$ cat src/rtl/fp_add_operand_stage_if.sv
// Operand-stage bus: IEEE pair in from issue, classified pair out to the adder.
// master = issuing/consuming side, slave = the operand stage itself.
interface fp_add_operand_stage_if #(
  parameter int SIZE_IEEE      = 32,
  parameter int SIZE           = 34,
  parameter int SIZE_FLUSH_CNT = 16
);
  logic                      in_valid;
  logic                      in_ready;
  logic [SIZE_IEEE-1:0]      in_a;
  logic [SIZE_IEEE-1:0]      in_b;
  logic                      in_sub;
  logic [1:0]                in_conversion;
  logic                      out_valid;
  logic                      out_ready;
  logic [SIZE-1:0]           a_number_o;
  logic [SIZE-1:0]           b_number_o;
  logic                      sub_o;
  logic [1:0]                conversion_o;
  logic [SIZE_FLUSH_CNT-1:0] flush_cnt_o;

  modport master (
    output in_valid, in_a, in_b, in_sub, in_conversion, out_ready,
    input  in_ready, out_valid, a_number_o, b_number_o, sub_o, conversion_o, flush_cnt_o
  );

  modport slave (
    input  in_valid, in_a, in_b, in_sub, in_conversion, out_ready,
    output in_ready, out_valid, a_number_o, b_number_o, sub_o, conversion_o, flush_cnt_o
  );
endinterface

$ cat src/rtl/fp_add_operand_stage.sv
// Classifies IEEE operand pairs into {exc, s, e, f}, flushing denormals; 1-cycle latency.
// Two-entry skid buffer (M drives outputs, S catches a stalled accept); in_ready is registered.
module fp_add_operand_stage #(
  parameter int size_mantissa        = 24,
  parameter int size_exponent        = 8,
  parameter int size_exception_field = 2,
  parameter int size_flush_cnt       = 16
) (
  input  logic                  clk,
  input  logic                  rst_n,
  fp_add_operand_stage_if.slave bus
);
  localparam int size_ieee = size_exponent + size_mantissa;
  localparam int size      = size_mantissa + size_exponent + size_exception_field;
  localparam int size_frac = size_mantissa - 1;

  localparam logic [size_exception_field-1:0] zero          = 0;
  localparam logic [size_exception_field-1:0] normal_number = 1;
  localparam logic [size_exception_field-1:0] infinity      = 2;
  localparam logic [size_exception_field-1:0] NaN           = 3;

  typedef struct packed {
    logic [size-1:0] a;
    logic [size-1:0] b;
    logic            sub;
    logic [1:0]      conv;
  } pair_t;

  typedef enum logic [1:0] {EMPTY, ONE, FULL} state_t;

  function automatic logic [size-1:0] classify(input logic [size_ieee-1:0] w);
    logic [size_exponent-1:0] e;
    logic [size_frac-1:0]     f;
    e = w[size_ieee-2 -: size_exponent];
    f = w[size_frac-1:0];
    if (e == '0)
      classify = '0;
    else if (&e)
      classify = {(f == '0) ? infinity : NaN, w};
    else
      classify = {normal_number, w};
  endfunction

  function automatic logic is_denormal(input logic [size_ieee-1:0] w);
    is_denormal = (w[size_ieee-2 -: size_exponent] == '0) && (w[size_frac-1:0] != '0);
  endfunction

  state_t                    state_q;
  pair_t                     m_q, s_q;
  pair_t                     in_pair;
  logic                      out_valid_q, in_ready_q;
  logic [size_flush_cnt-1:0] flush_cnt_q, flush_cnt_d;
  logic [1:0]                n_flush;
  logic [size_flush_cnt:0]   flush_sum;
  logic                      accept;

  assign in_pair = {classify(bus.in_a), classify(bus.in_b), bus.in_sub, bus.in_conversion};
  assign accept  = bus.in_valid && in_ready_q;

  // Counter saturates: the carry out of the widened sum pins it at all-ones.
  assign n_flush     = {1'b0, is_denormal(bus.in_a)} + {1'b0, is_denormal(bus.in_b)};
  assign flush_sum   = {1'b0, flush_cnt_q} + {{(size_flush_cnt-1){1'b0}}, n_flush};
  assign flush_cnt_d = flush_sum[size_flush_cnt] ? '1 : flush_sum[size_flush_cnt-1:0];

  always_ff @(posedge clk or negedge rst_n) begin
    if (!rst_n) begin
      state_q     <= EMPTY;
      m_q         <= '0;
      s_q         <= '0;
      out_valid_q <= 1'b0;
      in_ready_q  <= 1'b1;
      flush_cnt_q <= '0;
    end else begin
      if (accept)
        flush_cnt_q <= flush_cnt_d;
      case (state_q)
        EMPTY: begin
          if (accept) begin
            m_q         <= in_pair;
            out_valid_q <= 1'b1;
            state_q     <= ONE;
          end
        end
        ONE: begin
          if (accept && bus.out_ready) begin
            m_q <= in_pair;
          end else if (accept) begin
            s_q        <= in_pair;
            in_ready_q <= 1'b0;
            state_q    <= FULL;
          end else if (bus.out_ready) begin
            out_valid_q <= 1'b0;
            state_q     <= EMPTY;
          end
        end
        FULL: begin
          // in_ready is low here, so the only event is M draining.
          if (bus.out_ready) begin
            m_q        <= s_q;
            in_ready_q <= 1'b1;
            state_q    <= ONE;
          end
        end
        default: begin
          out_valid_q <= 1'b0;
          in_ready_q  <= 1'b1;
          state_q     <= EMPTY;
        end
      endcase
    end
  end

  assign bus.in_ready     = in_ready_q;
  assign bus.out_valid    = out_valid_q;
  assign bus.a_number_o   = m_q.a;
  assign bus.b_number_o   = m_q.b;
  assign bus.sub_o        = m_q.sub;
  assign bus.conversion_o = m_q.conv;
  assign bus.flush_cnt_o  = flush_cnt_q;
endmodule

$ cat src/flat_wrapper.sv
// flat-port wrapper written by rule: the top's interface ports become plain ports
module fp_add_operand_stage_flat 
#(
  parameter int size_mantissa        = 24,
  parameter int size_exponent        = 8,
  parameter int size_exception_field = 2,
  parameter int size_flush_cnt       = 16
)
  (clk, rst_n, bus_in_valid, bus_in_a, bus_in_b, bus_in_sub, bus_in_conversion, bus_out_ready, bus_in_ready, bus_out_valid, bus_a_number_o, bus_b_number_o, bus_sub_o, bus_conversion_o, bus_flush_cnt_o);
  fp_add_operand_stage_if bus_i ();
  input  logic clk;
  input  logic rst_n;
  input wire logic [$bits(bus_i.in_valid)-1:0] bus_in_valid;
  input wire logic [$bits(bus_i.in_a)-1:0] bus_in_a;
  input wire logic [$bits(bus_i.in_b)-1:0] bus_in_b;
  input wire logic [$bits(bus_i.in_sub)-1:0] bus_in_sub;
  input wire logic [$bits(bus_i.in_conversion)-1:0] bus_in_conversion;
  input wire logic [$bits(bus_i.out_ready)-1:0] bus_out_ready;
  output wire logic [$bits(bus_i.in_ready)-1:0] bus_in_ready;
  output wire logic [$bits(bus_i.out_valid)-1:0] bus_out_valid;
  output wire logic [$bits(bus_i.a_number_o)-1:0] bus_a_number_o;
  output wire logic [$bits(bus_i.b_number_o)-1:0] bus_b_number_o;
  output wire logic [$bits(bus_i.sub_o)-1:0] bus_sub_o;
  output wire logic [$bits(bus_i.conversion_o)-1:0] bus_conversion_o;
  output wire logic [$bits(bus_i.flush_cnt_o)-1:0] bus_flush_cnt_o;
  assign bus_i.in_valid = bus_in_valid;
  assign bus_i.in_a = bus_in_a;
  assign bus_i.in_b = bus_in_b;
  assign bus_i.in_sub = bus_in_sub;
  assign bus_i.in_conversion = bus_in_conversion;
  assign bus_i.out_ready = bus_out_ready;
  assign bus_in_ready = bus_i.in_ready;
  assign bus_out_valid = bus_i.out_valid;
  assign bus_a_number_o = bus_i.a_number_o;
  assign bus_b_number_o = bus_i.b_number_o;
  assign bus_sub_o = bus_i.sub_o;
  assign bus_conversion_o = bus_i.conversion_o;
  assign bus_flush_cnt_o = bus_i.flush_cnt_o;
  fp_add_operand_stage #(.size_mantissa(size_mantissa), .size_exponent(size_exponent), .size_exception_field(size_exception_field), .size_flush_cnt(size_flush_cnt)) u_core (.clk(clk), .rst_n(rst_n), .bus(bus_i));
endmodule
$ cat config.mk
export PLATFORM = asap7
export DESIGN_NAME = fp_add_operand_stage_flat
export DESIGN_NICKNAME = d
export VERILOG_FILES = /design/src/rtl/fp_add_operand_stage_if.sv /design/src/rtl/fp_add_operand_stage.sv /design/src/flat_wrapper.sv
export SDC_FILE = /design/constraint.sdc
export NUM_CORES = 1
export LEC_CHECK = 0
export BUFFER_PORTS_ARGS = -buffer_cell BUFx2_ASAP7_75t_R
export CELL_PAD_IN_SITES_DETAIL_PLACEMENT = 0
export CELL_PAD_IN_SITES_GLOBAL_PLACEMENT = 1
export CORE_MARGIN = 0.75
export CORE_UTILIZATION = 44
export CORNER = BC
export DETAILED_ROUTE_END_ITERATION = 10
export PLACE_DENSITY = 0.75
export SKIP_CTS_REPAIR_TIMING = 1
export SLEW_MARGIN = 30
export SYNTH_ARGS = -nofsm -noshare
export SYNTH_HDL_FRONTEND = slang
export SYNTH_SLANG_ARGS = --single-unit
$ cat constraint.sdc
# times in ps, capacitances in fF
create_clock -name clk -period 770 [get_ports clk]
set_clock_uncertainty 10 [all_clocks]
set_input_delay 38.5 -clock clk [delete_from_list [all_inputs] [get_ports clk]]
set_output_delay 38.5 -clock clk [all_outputs]
set_load 1 [all_outputs]
After elaboration in Yosys (flattened, before gate mapping) --
Index checks and enable logic that the tools add are counted.
Storage, ports and cells: output and inout port bits 89, register bits after elaboration 162, word-level logic and storage cells 72, input bits 71
Operators by class: bitwise logic cells 3, reductions and logical operators 19, $add $sub $neg 2, equality and inequality tests 10, multiplexer cells 26
Operator list (count):
- 71-bit two-way mux | 3
- 71-bit case mux with 3 select lines | 1
- 34-bit two-way mux | 4
- 23-bit zero test | 2
- 23-bit nonzero test | 2
- 16-bit by 2-bit adder with 17-bit output | 1
- 8-bit zero test | 2
- 16-bit two-way mux | 1
- 8-bit AND reduction | 2
- 4-bit AND reduction | 3
- 2-bit two-way mux | 5
- 1-bit two-way mux | 9
- 2-bit inequality test (second input constant) | 4
- 2-bit by 1-bit inequality test with 1-bit output (second input constant) | 3
- 1-bit case mux with 3 select lines | 2
- 2-bit case mux with 3 select lines | 1
- 5-bit AND reduction | 1
- 1-bit logical AND | 4
- 3-bit by 2-bit inequality test with 1-bit output (second input constant) | 1
- 1-bit NOT | 3
- 3-bit AND reduction | 1
- 3-bit nonzero test | 1
- 1-bit by 1-bit adder with 2-bit output | 1
- 2-bit by 1-bit equality test with 1-bit output (second input constant) | 1
- 2 further kinds | 2

Depth between registers and ports, before layout --
Gate-level depths: netlist (run 1).
word-level depth 6, gate-level depth with buffers 12, depth with buffers taken out 9

Worst setup path before layout (run 1) --
No wires, ideal clock.
kind input to register, from input port bus_in_a[26], to register u_core.flush_cnt_q[15] (netlist: u_core.bus.flush_cnt_o[15]), arrival 275.9 ps, buffers on the path 2, stages 11, setup slack 468.8 ps, cells stage by stage OR4x1 > BUFx2 > OR2x2 > INVx1 > AND2x2 > FAx1 > OR2x2 > OR4x1 > BUFx2 > OR5x1 > NAND2x1
Between the ends: cells in the longest elaborated chain, start to end 5
RTL lines:
- start, declared | RTL line flat_wrapper.sv:14 | input wire logic [$bits(bus_i.in_a)-1:0] bus_in_a;
- 8-bit zero test | RTL line fp_add_operand_stage.sv:45 | is_denormal = (w[size_ieee-2 -: size_exponent] == '0) && (w[size_frac-1:0] != '0);
- 1-bit logical AND | RTL line fp_add_operand_stage.sv:45
- 1-bit by 1-bit adder with 2-bit output | RTL line fp_add_operand_stage.sv:61 | assign n_flush = {1'b0, is_denormal(bus.in_a)} + {1'b0, is_denormal(bus.in_b)};
- 16-bit by 2-bit adder with 17-bit output | RTL line fp_add_operand_stage.sv:62 | assign flush_sum = {1'b0, flush_cnt_q} + {{(size_flush_cnt-1){1'b0}}, n_flush};
- 16-bit two-way mux | RTL line fp_add_operand_stage.sv:63 | assign flush_cnt_d = flush_sum[size_flush_cnt] ? '1 : flush_sum[size_flush_cnt-1:0];
- end signal, assigned | RTL line fp_add_operand_stage.sv:75 | flush_cnt_q <= flush_cnt_d;
- end, declared | RTL line fp_add_operand_stage.sv:52 | logic [size_flush_cnt-1:0] flush_cnt_q, flush_cnt_d;
No other way between the ends. A chain may end at the register's enable or synchronous reset.

Worst setup path in the final report (run 1) --
from register u_core.state_q[1], to register u_core.m_q (netlist bit u_core.bus.a_number_o[10])
Between the ends: cells in the longest elaborated chain, start to end 3, elaborated cells between the ends (all ways) 9, classes of those cells eq/ne: 5; mux: 1; reduce/logical: 3
RTL lines:
- start, declared | RTL line fp_add_operand_stage.sv:48 | state_t state_q;
- start signal, assigned | RTL line fp_add_operand_stage.sv:67 | state_q <= EMPTY;
- start signal, assigned | RTL line fp_add_operand_stage.sv:81 | state_q <= ONE;
- start signal, assigned | RTL line fp_add_operand_stage.sv:90 | state_q <= FULL;
- 2-bit by 1-bit equality test with 1-bit output (tied with other cells) | RTL line fp_add_operand_stage.sv:76 | case (state_q)
- 2-bit by 1-bit inequality test with 1-bit output (no line) (tied with other cells)
- 4-bit AND reduction (no line)
- end signal, assigned | RTL line fp_add_operand_stage.sv:79 | m_q <= in_pair;
- end signal, assigned | RTL line fp_add_operand_stage.sv:86 | m_q <= in_pair;
- end signal, assigned | RTL line fp_add_operand_stage.sv:99 | m_q <= s_q;
- end, declared | RTL line fp_add_operand_stage.sv:49 | pair_t m_q, s_q;
Parallel ways exist; a longest one is shown, timed or not.

==> results of run 1 <==
Yosys cell counts:
cell type / instances
DFFASRHQNx1: 162
OAI21x1: 121
INVx1: 117
OR4x1: 90
OR3x1: 81
BUFx2: 80
OA21x2: 72
AND2x2: 56
AOI21x1: 52
AO21x1: 34
NOR2x1: 24
AND4x1: 11
OR2x2: 10
BUFx3: 9
NAND2x1: 9
OR5x1: 7
AND3x1: 5
AO221x1: 3
AO22x1: 2
AO31x2: 2
AO32x1: 2
OA211x2: 2
XNOR2x2: 2
AND5x1: 1
BUFx6f: 1
FAx1: 1
INVx2: 1
INVx3: 1
NOR3x1: 1
NOR3x2: 1
TIEHIx1: 1
cells by family (layout without fill, tap and decap cells):
logic type	Yosys count	after routing
xor+xnor	2	2
other cells	1	162
compound gates	290	290
buf+inv	209	467
simple gates	296	296
fa+ha+maj	1	1
flops	162	162
where the power goes:
part | total (mW) | leakage, nW | internal (mW) | switching, mW
logic | 0.382 | 66.5 | 0.213 | 0.169
clock network | 0.297 | 4.75 | 0.148 | 0.149
registers | 0.604 | 19.3 | 0.509 | 0.0950
total | 1.28 | 90.6 | 0.871 | 0.413
routing by layer:
layer  up-vias  global-route usage  wire, microns
M1        3951                   -              -
M2        5985              0.2610           1261
M3         635              0.2069           1587
M4          98             0.03051            304
M5           0             0.02497             82
M6           0                   0              0
M7           -                   0              0
flip-flops by register name, indices dropped and copies added, names as in the netlist:
register	cells
u_core.s_q	71
u_core.bus.a_number_o	34
u_core.bus.b_number_o	34
u_core.bus.flush_cnt_o	16
u_core.bus.conversion_o	2
u_core.state_q	2
u_core.bus.in_ready	1
u_core.bus.out_valid	1
u_core.bus.sub_o	1
worst paths after layout:
check                                     start  slack (ps)  cells past startpoint                    endpoint
hold / removal             bus_in_conversion[1]           2                      5  u_core.bus.conversion_o[1]
min in group asynchronous                 rst_n           3                      3              u_core.s_q[61]
setup reg to reg              u_core.state_q[1]         299                      6   u_core.bus.a_number_o[10]
hold reg to reg                  u_core.s_q[68]          29                      1              u_core.s_q[68]
max in group asynchronous                 rst_n         607                      4         u_core.bus.in_ready
setup / recovery              u_core.state_q[1]         299                      6   u_core.bus.a_number_o[10]
worst min-delay path, cell delays in order:
cell and delay, ps:
BUFx2 10, BUFx2 14, INVx1 6, OA21x2 16
OAI21x1 6
cell type report:
type                       count  area, sq um  share of cell area
inverter                     119        5.263             0.03089
multi-input combinational    589        60.61              0.3557
sequential                   162        61.41              0.3604
clock inverter                14        3.193             0.01874
tap                          128        3.732             0.02191
clock buffer                  18        3.601             0.02114
tie                          162        7.086             0.04159
timing repair buffer         316        25.49              0.1496
per-stage QoR:
stage	hold slack, ps	std cells	instance area [sq um]
floorplan	2.708	1122	141.0
global placement	28.73	1324	150.2
detailed placement	29.20	1332	152.2
CTS	-25.72	1364	159.0
global route	-1.029	1508	170.4
finish	1.590	1508	170.4
cell usage in the layout, fill, tap and decap left out, types with 3 or more instances in the layout:
master	Yosys	layout
OAI21x1	121	121
AND4x2	0	3
AND2x2	56	56
BUFx2	80	298
OR5x1	7	6
INVx4	0	3
AO21x1	34	34
INVx1	117	116
OR2x2	10	10
NOR2x1	24	24
TIEHIx1	1	162
AO221x1	3	3
OR4x1	90	90
DFFASRHQNx1	162	162
BUFx10	0	17
BUFx3	9	5
AND3x1	5	4
AOI21x1	52	52
CKINVDCx6p67	0	3
OA21x2	72	72
NAND2x1	9	9
BUFx12	0	4
CKINVDCx5p33	0	3
AND4x1	11	8
BUFx16f	0	5
OR3x1	81	81
==> results.toml, run 1 <==
[route]
antenna_left = 0
drt-total-wl_microns = 3236
drt-wirelength-per-cell_microns = 2.146
drc = 0
initialDrtViolationCount = 238
firstDrtPassIters = 3
drt-vias-per-instance = 7.075
num_vias = 10670

[cells_and_area]
area_delta_synth_final_pct = 27.15
final_net_count = 1439
nFillCells = 1662
diodes = 0
fin_util = 0.5653
layout-drive-gt1-share = 0.3630

[critical_path]
critical_path_arrival_ps = 509
critPathRequiredTime_ps = 808
critPathTopFamily = "simple AND/OR/NAND/NOR gates"
worstPathCellList = "INVx1 > AND3x2 > NOR3x2 > BUFx12f > BUFx3 > OAI21x1"
start_kind = "register"
cp_slowest_cell = "AND3x2"
cp-end-kind = "register"
crit_type = "register to register"
max_stage_delay_ps = 106
path_max_fanout = 70
cp.buffers_inverters = 3

[sta]
rsz0062_at_grt = "false"
slew_viol_final = 0
worst_pin_slew_ps = 212.1
setup_tns_ps = 0
max_freq_mhz = 2124
slew_headroom = 0.3372
layout_min_cycle_time_ps = 470.7
setup_slack_ps = 299.3
min_period_over_period = 0.6113
hold_viol_final = 0
setup_viol = 0

[clock_network]
cts.htree.levels = 4
tritoncts = "built"
cts_sinks = 162
worstSkewPairLatency_ps = 67
cts_root_buf = "BUFx4"
path_clk_slew_ps = 15
cts_inserted_buffers = 17
ctsLongestPathBuffers = 2

[logic_synthesis]
synthSimpleGateAreaFrac = 0.2080
synthAdderAreaFrac = 0.001523
netlist_top_cells_area = "DFFASRHQNx1, OAI21x1, OR4x1, OA21x2, OR3x1"
synth_xor_area_frac = 0.002394
netlist.area_leader.share = 0.4583
avgSynthCellArea_sq_um = 0.1394
netlist_area_sq_um = 134.0
yosys_warnings = 1
synth.distinct_cells = 31
seq_area_frac_synth = 0.4583
yosysTopAreaCell = "DFFASRHQNx1"
synth_compound_area_frac = 0.2398
synth-seq-cells = 162
synth_comb_area_leader = "compound AO/OA/AOI/OAI gates"
syn_inst = 961

[global_routing]
grt_pass1_wl_microns = 4905
grt_remaining_overflow = 0
grt_max_degree = 108
grtUsageTotal = 0.1065
grt_pass1_vias = 9261

[status]
status = "finished clean"

[floorplanning]
die_h_microns = 18.95
fp-row-count = 64
die_x_microns = 18.95
dieArea_sq_um = 359.1
ios = 160
initial_core_util = 0.4446
coreArea_sq_um = 301.4

[power]
peakVddDrop_mv = 2.378
leakage_nw = 90.59
power_density_mw_per_mm2 = 7535
power_mw = 1.284

[worst_hold_path]
worstHoldPathType = "primary input to register"

[run]
drv_cap = 0

[place]
pre_cts_slack_ps = 322.6
place.port_buffers = 159
dp_hpwl_microns = 2016
routabilityCongestion = 0.5331
Power figures use the tool's default switching activity.
==> run 2, diff against run 1 <==
==> constraint.sdc (replaced) <==
# times in ps, capacitances in fF
create_clock -name clk -period 490 [get_ports clk]
set_clock_uncertainty 10 [all_clocks]
set_input_delay 24.5 -clock clk [delete_from_list [all_inputs] [get_ports clk]]
set_output_delay 24.5 -clock clk [all_outputs]
set_load 1 [all_outputs]
==> results.toml, run 2 (synthesis results as in run 1) <==
[power]
power_density_mw_per_mm2 = 11810
peakVddDrop_mv = 3.469
leakage_nw = 90.63

[place]
dp_hpwl_microns = 2069
placed_area_sq_um = 151.9
place.port_buffers = 159
placed_cells = 1337
routabilityCongestion = 0.5582

[worst_hold_path]
holdPathStages = 6
worstHoldPathType = "primary input to register"
min_to = "u_core.s_q[68]"
hp-start = "bus_in_a[31]"

[route]
antenna_left = 0
drt-wirelength-per-cell_microns = 2.150
drt-total-wl_microns = 3393
firstDrtPassIters = 4
initialDrtViolationCount = 267
drc = 0
num_vias = 11060
drt-vias-per-instance = 7.011

[clock_network]
cts_sinks = 162
worstSkewPairLatency_ps = 64
cts_inserted_buffers = 17
cts_root_buf = "BUFx4"
ctsLongestPathBuffers = 2
cts.htree.levels = 4
path_clk_slew_ps = 15
tritoncts = "built"

[sta]
setup_tns_ps = 0
worst_pin_slew_ps = 207.8
setup_viol = 0
slew_viol_final = 0
layout_min_cycle_time_ps = 328.8
slew_headroom = 0.3505
rsz0062_at_grt = "false"
min_period_over_period = 0.6711
hold_viol_final = 0
max_freq_mhz = 3041

[cells_and_area]
final_cell_mix = "BUFx2, DFFASRHQNx1, TIEHIx1, OAI21x1, INVx1"
layoutNonFillerInstCount = 1578
nFillCells = 1676
multi_input_comb_area_sq_um = 60.61
regArea_sq_um = 61.41
largest_register_ffs = 71
diodes = 0
final_area_sq_um = 172.9
top_register = "u_core.s_q"
fin_util = 0.5737
layout_commonest_cell = "BUFx2"
final_net_count = 1509
area_delta_synth_final_pct = 29.03
layout-drive-gt1-share = 0.3938

[global_routing]
grt_remaining_overflow = 0
grtUsageTotal = 0.1091
grt_max_degree = 80
grt_pass1_wl_microns = 5025
grt_pass1_vias = 9291

[floorplanning]
fp-row-count = 64
die_h_microns = 18.95
die_x_microns = 18.95
ios = 160
initial_core_util = 0.4446
dieArea_sq_um = 359.1
coreArea_sq_um = 301.4

[critical_path]
path_max_fanout = 69
worstPathCellList = "BUFx3 > INVx1 > AND2x2 > OA21x2 > OAI21x1"
ff2ff_setup_slack_ps = 161
rr_startpoint = "u_core.state_q[1]"
start_kind = "register"
critical_path_arrival_ps = 366
crit_type = "register to register"
cp.buffers_inverters = 2
critPathRequiredTime_ps = 527
rr_endpoint = "u_core.bus.a_number_o[28]"
cp_slowest_cell = "AND2x2"
reg2regPathDepth = 5
cp.depth = 5
max_stage_delay_ps = 90
cp-end-kind = "register"
critPathTopFamily = "simple AND/OR/NAND/NOR gates"

[status]
status = "finished clean"

[run]
drv_cap = 0
## run 2: changes by cell type in the layout (fill, tap and decap cells not counted), sizes merged
cell / previous run / this run
INV: 125 / 130
BUF: 334 / 406
CKINVDC: 8 / 1
## run 2: power by group
part | leakage, nW | internal, mW | total [mW] | switching [mW]
sequential | 19.3 | 0.800 | 0.952 | 0.151
combinational | 66.7 | 0.359 | 0.631 | 0.272
clock | 4.63 | 0.242 | 0.459 | 0.217
total | 90.6 | 1.40 | 2.04 | 0.641
## run 2: worst max path at each step
stage,startpoint,endpoint,slack [ps]
finish,u_core.state_q[1],u_core.bus.a_number_o[28],161
global route,u_core.state_q[1],u_core.bus.a_number_o[8],154
CTS,u_core.state_q[1],u_core.bus.a_number_o[28],170
global placement,bus_in_a[26],u_core.bus.flush_cnt_o[0],142
floorplan,bus_in_a[26],u_core.bus.flush_cnt_o[15],203
detailed placement,bus_in_a[26],u_core.bus.flush_cnt_o[1],141
## run 2: per-layer routing
| layer | GRT usage | vias to the layer above | wire length, microns |
|---|---|---|---|
| M2 | 0.2654 | 6115 | 1285 |
| M7 | 0 | - | 0 |
| M5 | 0.02294 | 0 | 70 |
| M1 | - | 4091 | - |
| M4 | 0.02640 | 100 | 320 |
| M3 | 0.2192 | 758 | 1716 |
| M6 | 0 | 0 | 0 |
## run 2: layout make-up
| cell class | count | area share |
|---|---|---|
| inverter | 119 | 0.03044 |
| sequential | 162 | 0.3552 |
| tap | 128 | 0.02159 |
| clock inverter | 12 | 0.007842 |
| timing repair buffer | 386 | 0.1706 |
| multi-input combinational | 589 | 0.3505 |
| clock buffer | 20 | 0.02285 |
| tie | 162 | 0.04098 |
## run 2: worst register-to-register path: stages (launching register included)
cell and delay [ps]:
DFFASRHQNx1 81, BUFx3 37, INVx1 28, AND2x2 91, OA21x2 56, OAI21x1 10
## run 2: through the flow
| step | power (mW) | worst slack, ps | hold WS (ps) |
|---|---|---|---|
| 2_1_floorplan | 1.327 | 202.8 | -11.29 |
| 3_3_place_gp | 1.525 | 141.7 | 28.65 |
| 3_5_place_dp | 1.532 | 141.2 | 29.03 |
| 4_1_cts | 1.984 | 170.4 | -38.50 |
| 5_1_grt | 2.110 | 153.5 | -0.1313 |
| 6_report | 2.042 | 161.2 | 0.9682 |
==> run 3, diff against run 2 <==
==> constraint.sdc (replaced) <==
# times in ps, capacitances in fF
create_clock -name clk -period 320 [get_ports clk]
set_clock_uncertainty 10 [all_clocks]
set_input_delay 16 -clock clk [delete_from_list [all_inputs] [get_ports clk]]
set_output_delay 16 -clock clk [all_outputs]
set_load 1 [all_outputs]
==> results.toml, run 3 (synthesis results as in run 1) <==
[route]
wl_m4_microns = 313
drc = 0
drt-total-wl_microns = 3433
antenna_left = 0
top_layer_used = "M5"
drt-m2-wl_microns = 1304
initialDrtViolationCount = 291
num_vias = 11200
drt-vias-per-instance = 6.912
firstDrtPassIters = 4
routed-wl-m3_microns = 1748
drt-wirelength-per-cell_microns = 2.118

[critical_path]
path_max_fanout = 56
crit_type = "register to register"
cp-end-kind = "register"
critPathRequiredTime_ps = 359
start_kind = "register"
critical_path_arrival_ps = 305

[sta]
rsz0062_at_grt = "false"
worst_pin_slew_ps = 182.8
slew_headroom = 0.4288
layout_min_cycle_time_ps = 266.0
max_freq_mhz = 3760
setup_viol = 0
hold_viol_final = 0
setup_tns_ps = 0
min_period_over_period = 0.8312
slew_viol_final = 0
hold_ws_ps = 1.384

[clock_network]
path_clk_slew_ps = 14
tritoncts = "built"
cts_root_buf = "BUFx4"
worstSkewPairLatency_ps = 64
cts.htree.levels = 4
cts_inserted_buffers = 17
ctsLongestPathBuffers = 2
cts_sinks = 162

[floorplanning]
ios = 160
initial_core_util = 0.4446
fp-row-count = 64
dieArea_sq_um = 359.1
die_x_microns = 18.95
die_h_microns = 18.95
coreArea_sq_um = 301.4

[global_routing]
grt_pass1_wl_microns = 5053
grt_remaining_overflow = 0
grt_max_degree = 71
grt_pass1_vias = 9323
grtUsageTotal = 0.1093

[cells_and_area]
layout-drive-gt1-share = 0.4113
final_cell_mix = "BUFx2, DFFASRHQNx1, TIEHIx1, OAI21x1, INVx1"
final_area_sq_um = 175.3
layout_commonest_cell = "BUFx2"
area_delta_synth_final_pct = 30.82
largest_register_ffs = 71
top_register = "u_core.s_q"
diodes = 0
regArea_sq_um = 61.41
multi_input_comb_area_sq_um = 60.61
nFillCells = 1720
fin_util = 0.5817
final_net_count = 1552

[place]
placed_area_sq_um = 152.5
place.port_buffers = 159
routabilityCongestion = 0.5454
dp_hpwl_microns = 2136

[run]
drv_cap = 0

[power]
leakage_nw = 91.95
peakVddDrop_mv = 5.395
power_density_mw_per_mm2 = 17870

[status]
status = "finished clean"

[worst_hold_path]
worstHoldPathType = "primary input to register"
run 3: changes by cell type in the layout (fill, tap and decap cells not counted), sizes merged:
| cell | before | now |
|---|---|---|
| BUF | 406 | 452 |
| CKINVDC | 1 | 0 |
| INV | 130 | 128 |
run 3: worst max-delay path, cell delays in order (launching register included):
cell	delay, ps
DFFASRHQNx1	62
INVx3	21
AND4x2	51
BUFx6f	34
OA211x2	31
AO221x1	18
run 3: power breakdown:
part	internal [mW]	leakage (nW)	switching [mW]
Combinational	0.553	67.9	0.430
Sequential	1.23	19.3	0.222
Clock	0.387	4.66	0.315
run 3: routing by layer:
metal,track usage,up-vias
M7,0,-
M6,0,0
M5,0.02260,0
M4,0.02738,99
M3,0.2186,681
M2,0.2663,6247
M1,-,4177
run 3: cell type report:
cell class | instances | share of cell area
Inverter | 119 | 0.03002
Clock buffer | 23 | 0.02462
Tie cell | 162 | 0.04042
Timing Repair Buffer | 429 | 0.1828
Tap cell | 128 | 0.02129
Clock inverter | 9 | 0.004824
Multi-Input combinational cell | 589 | 0.3457
Sequential cell | 162 | 0.3503
run 3: path summary, 6_finish.rpt:
kind | start | endpoint | slack (ps) | depth (start not counted)
max | u_core.bus.in_ready | u_core.bus.a_number_o[32] | 54 | 5
min | bus_in_b[17] | u_core.s_q[20] | 1 | 7
max reg2reg | u_core.bus.in_ready | u_core.bus.a_number_o[32] | 54 | 5
min reg2reg | u_core.s_q[18] | u_core.s_q[18] | 29 | 1
max in group asynchronous | rst_n | u_core.bus.flush_cnt_o[13] | 222 | 6
min in group asynchronous | rst_n | u_core.s_q[9] | 4 | 6
run 3: metrics by stage:
stage	total power, mW	setup slack (ps)	cells
after detailed placement	2.347	21.88	1347
after global placement	2.340	22.58	1347
after CTS	3.041	59.71	1379
after floorplan	2.032	41.27	1122
final	3.134	54.03	1621
after global routing	3.237	45.81	1621
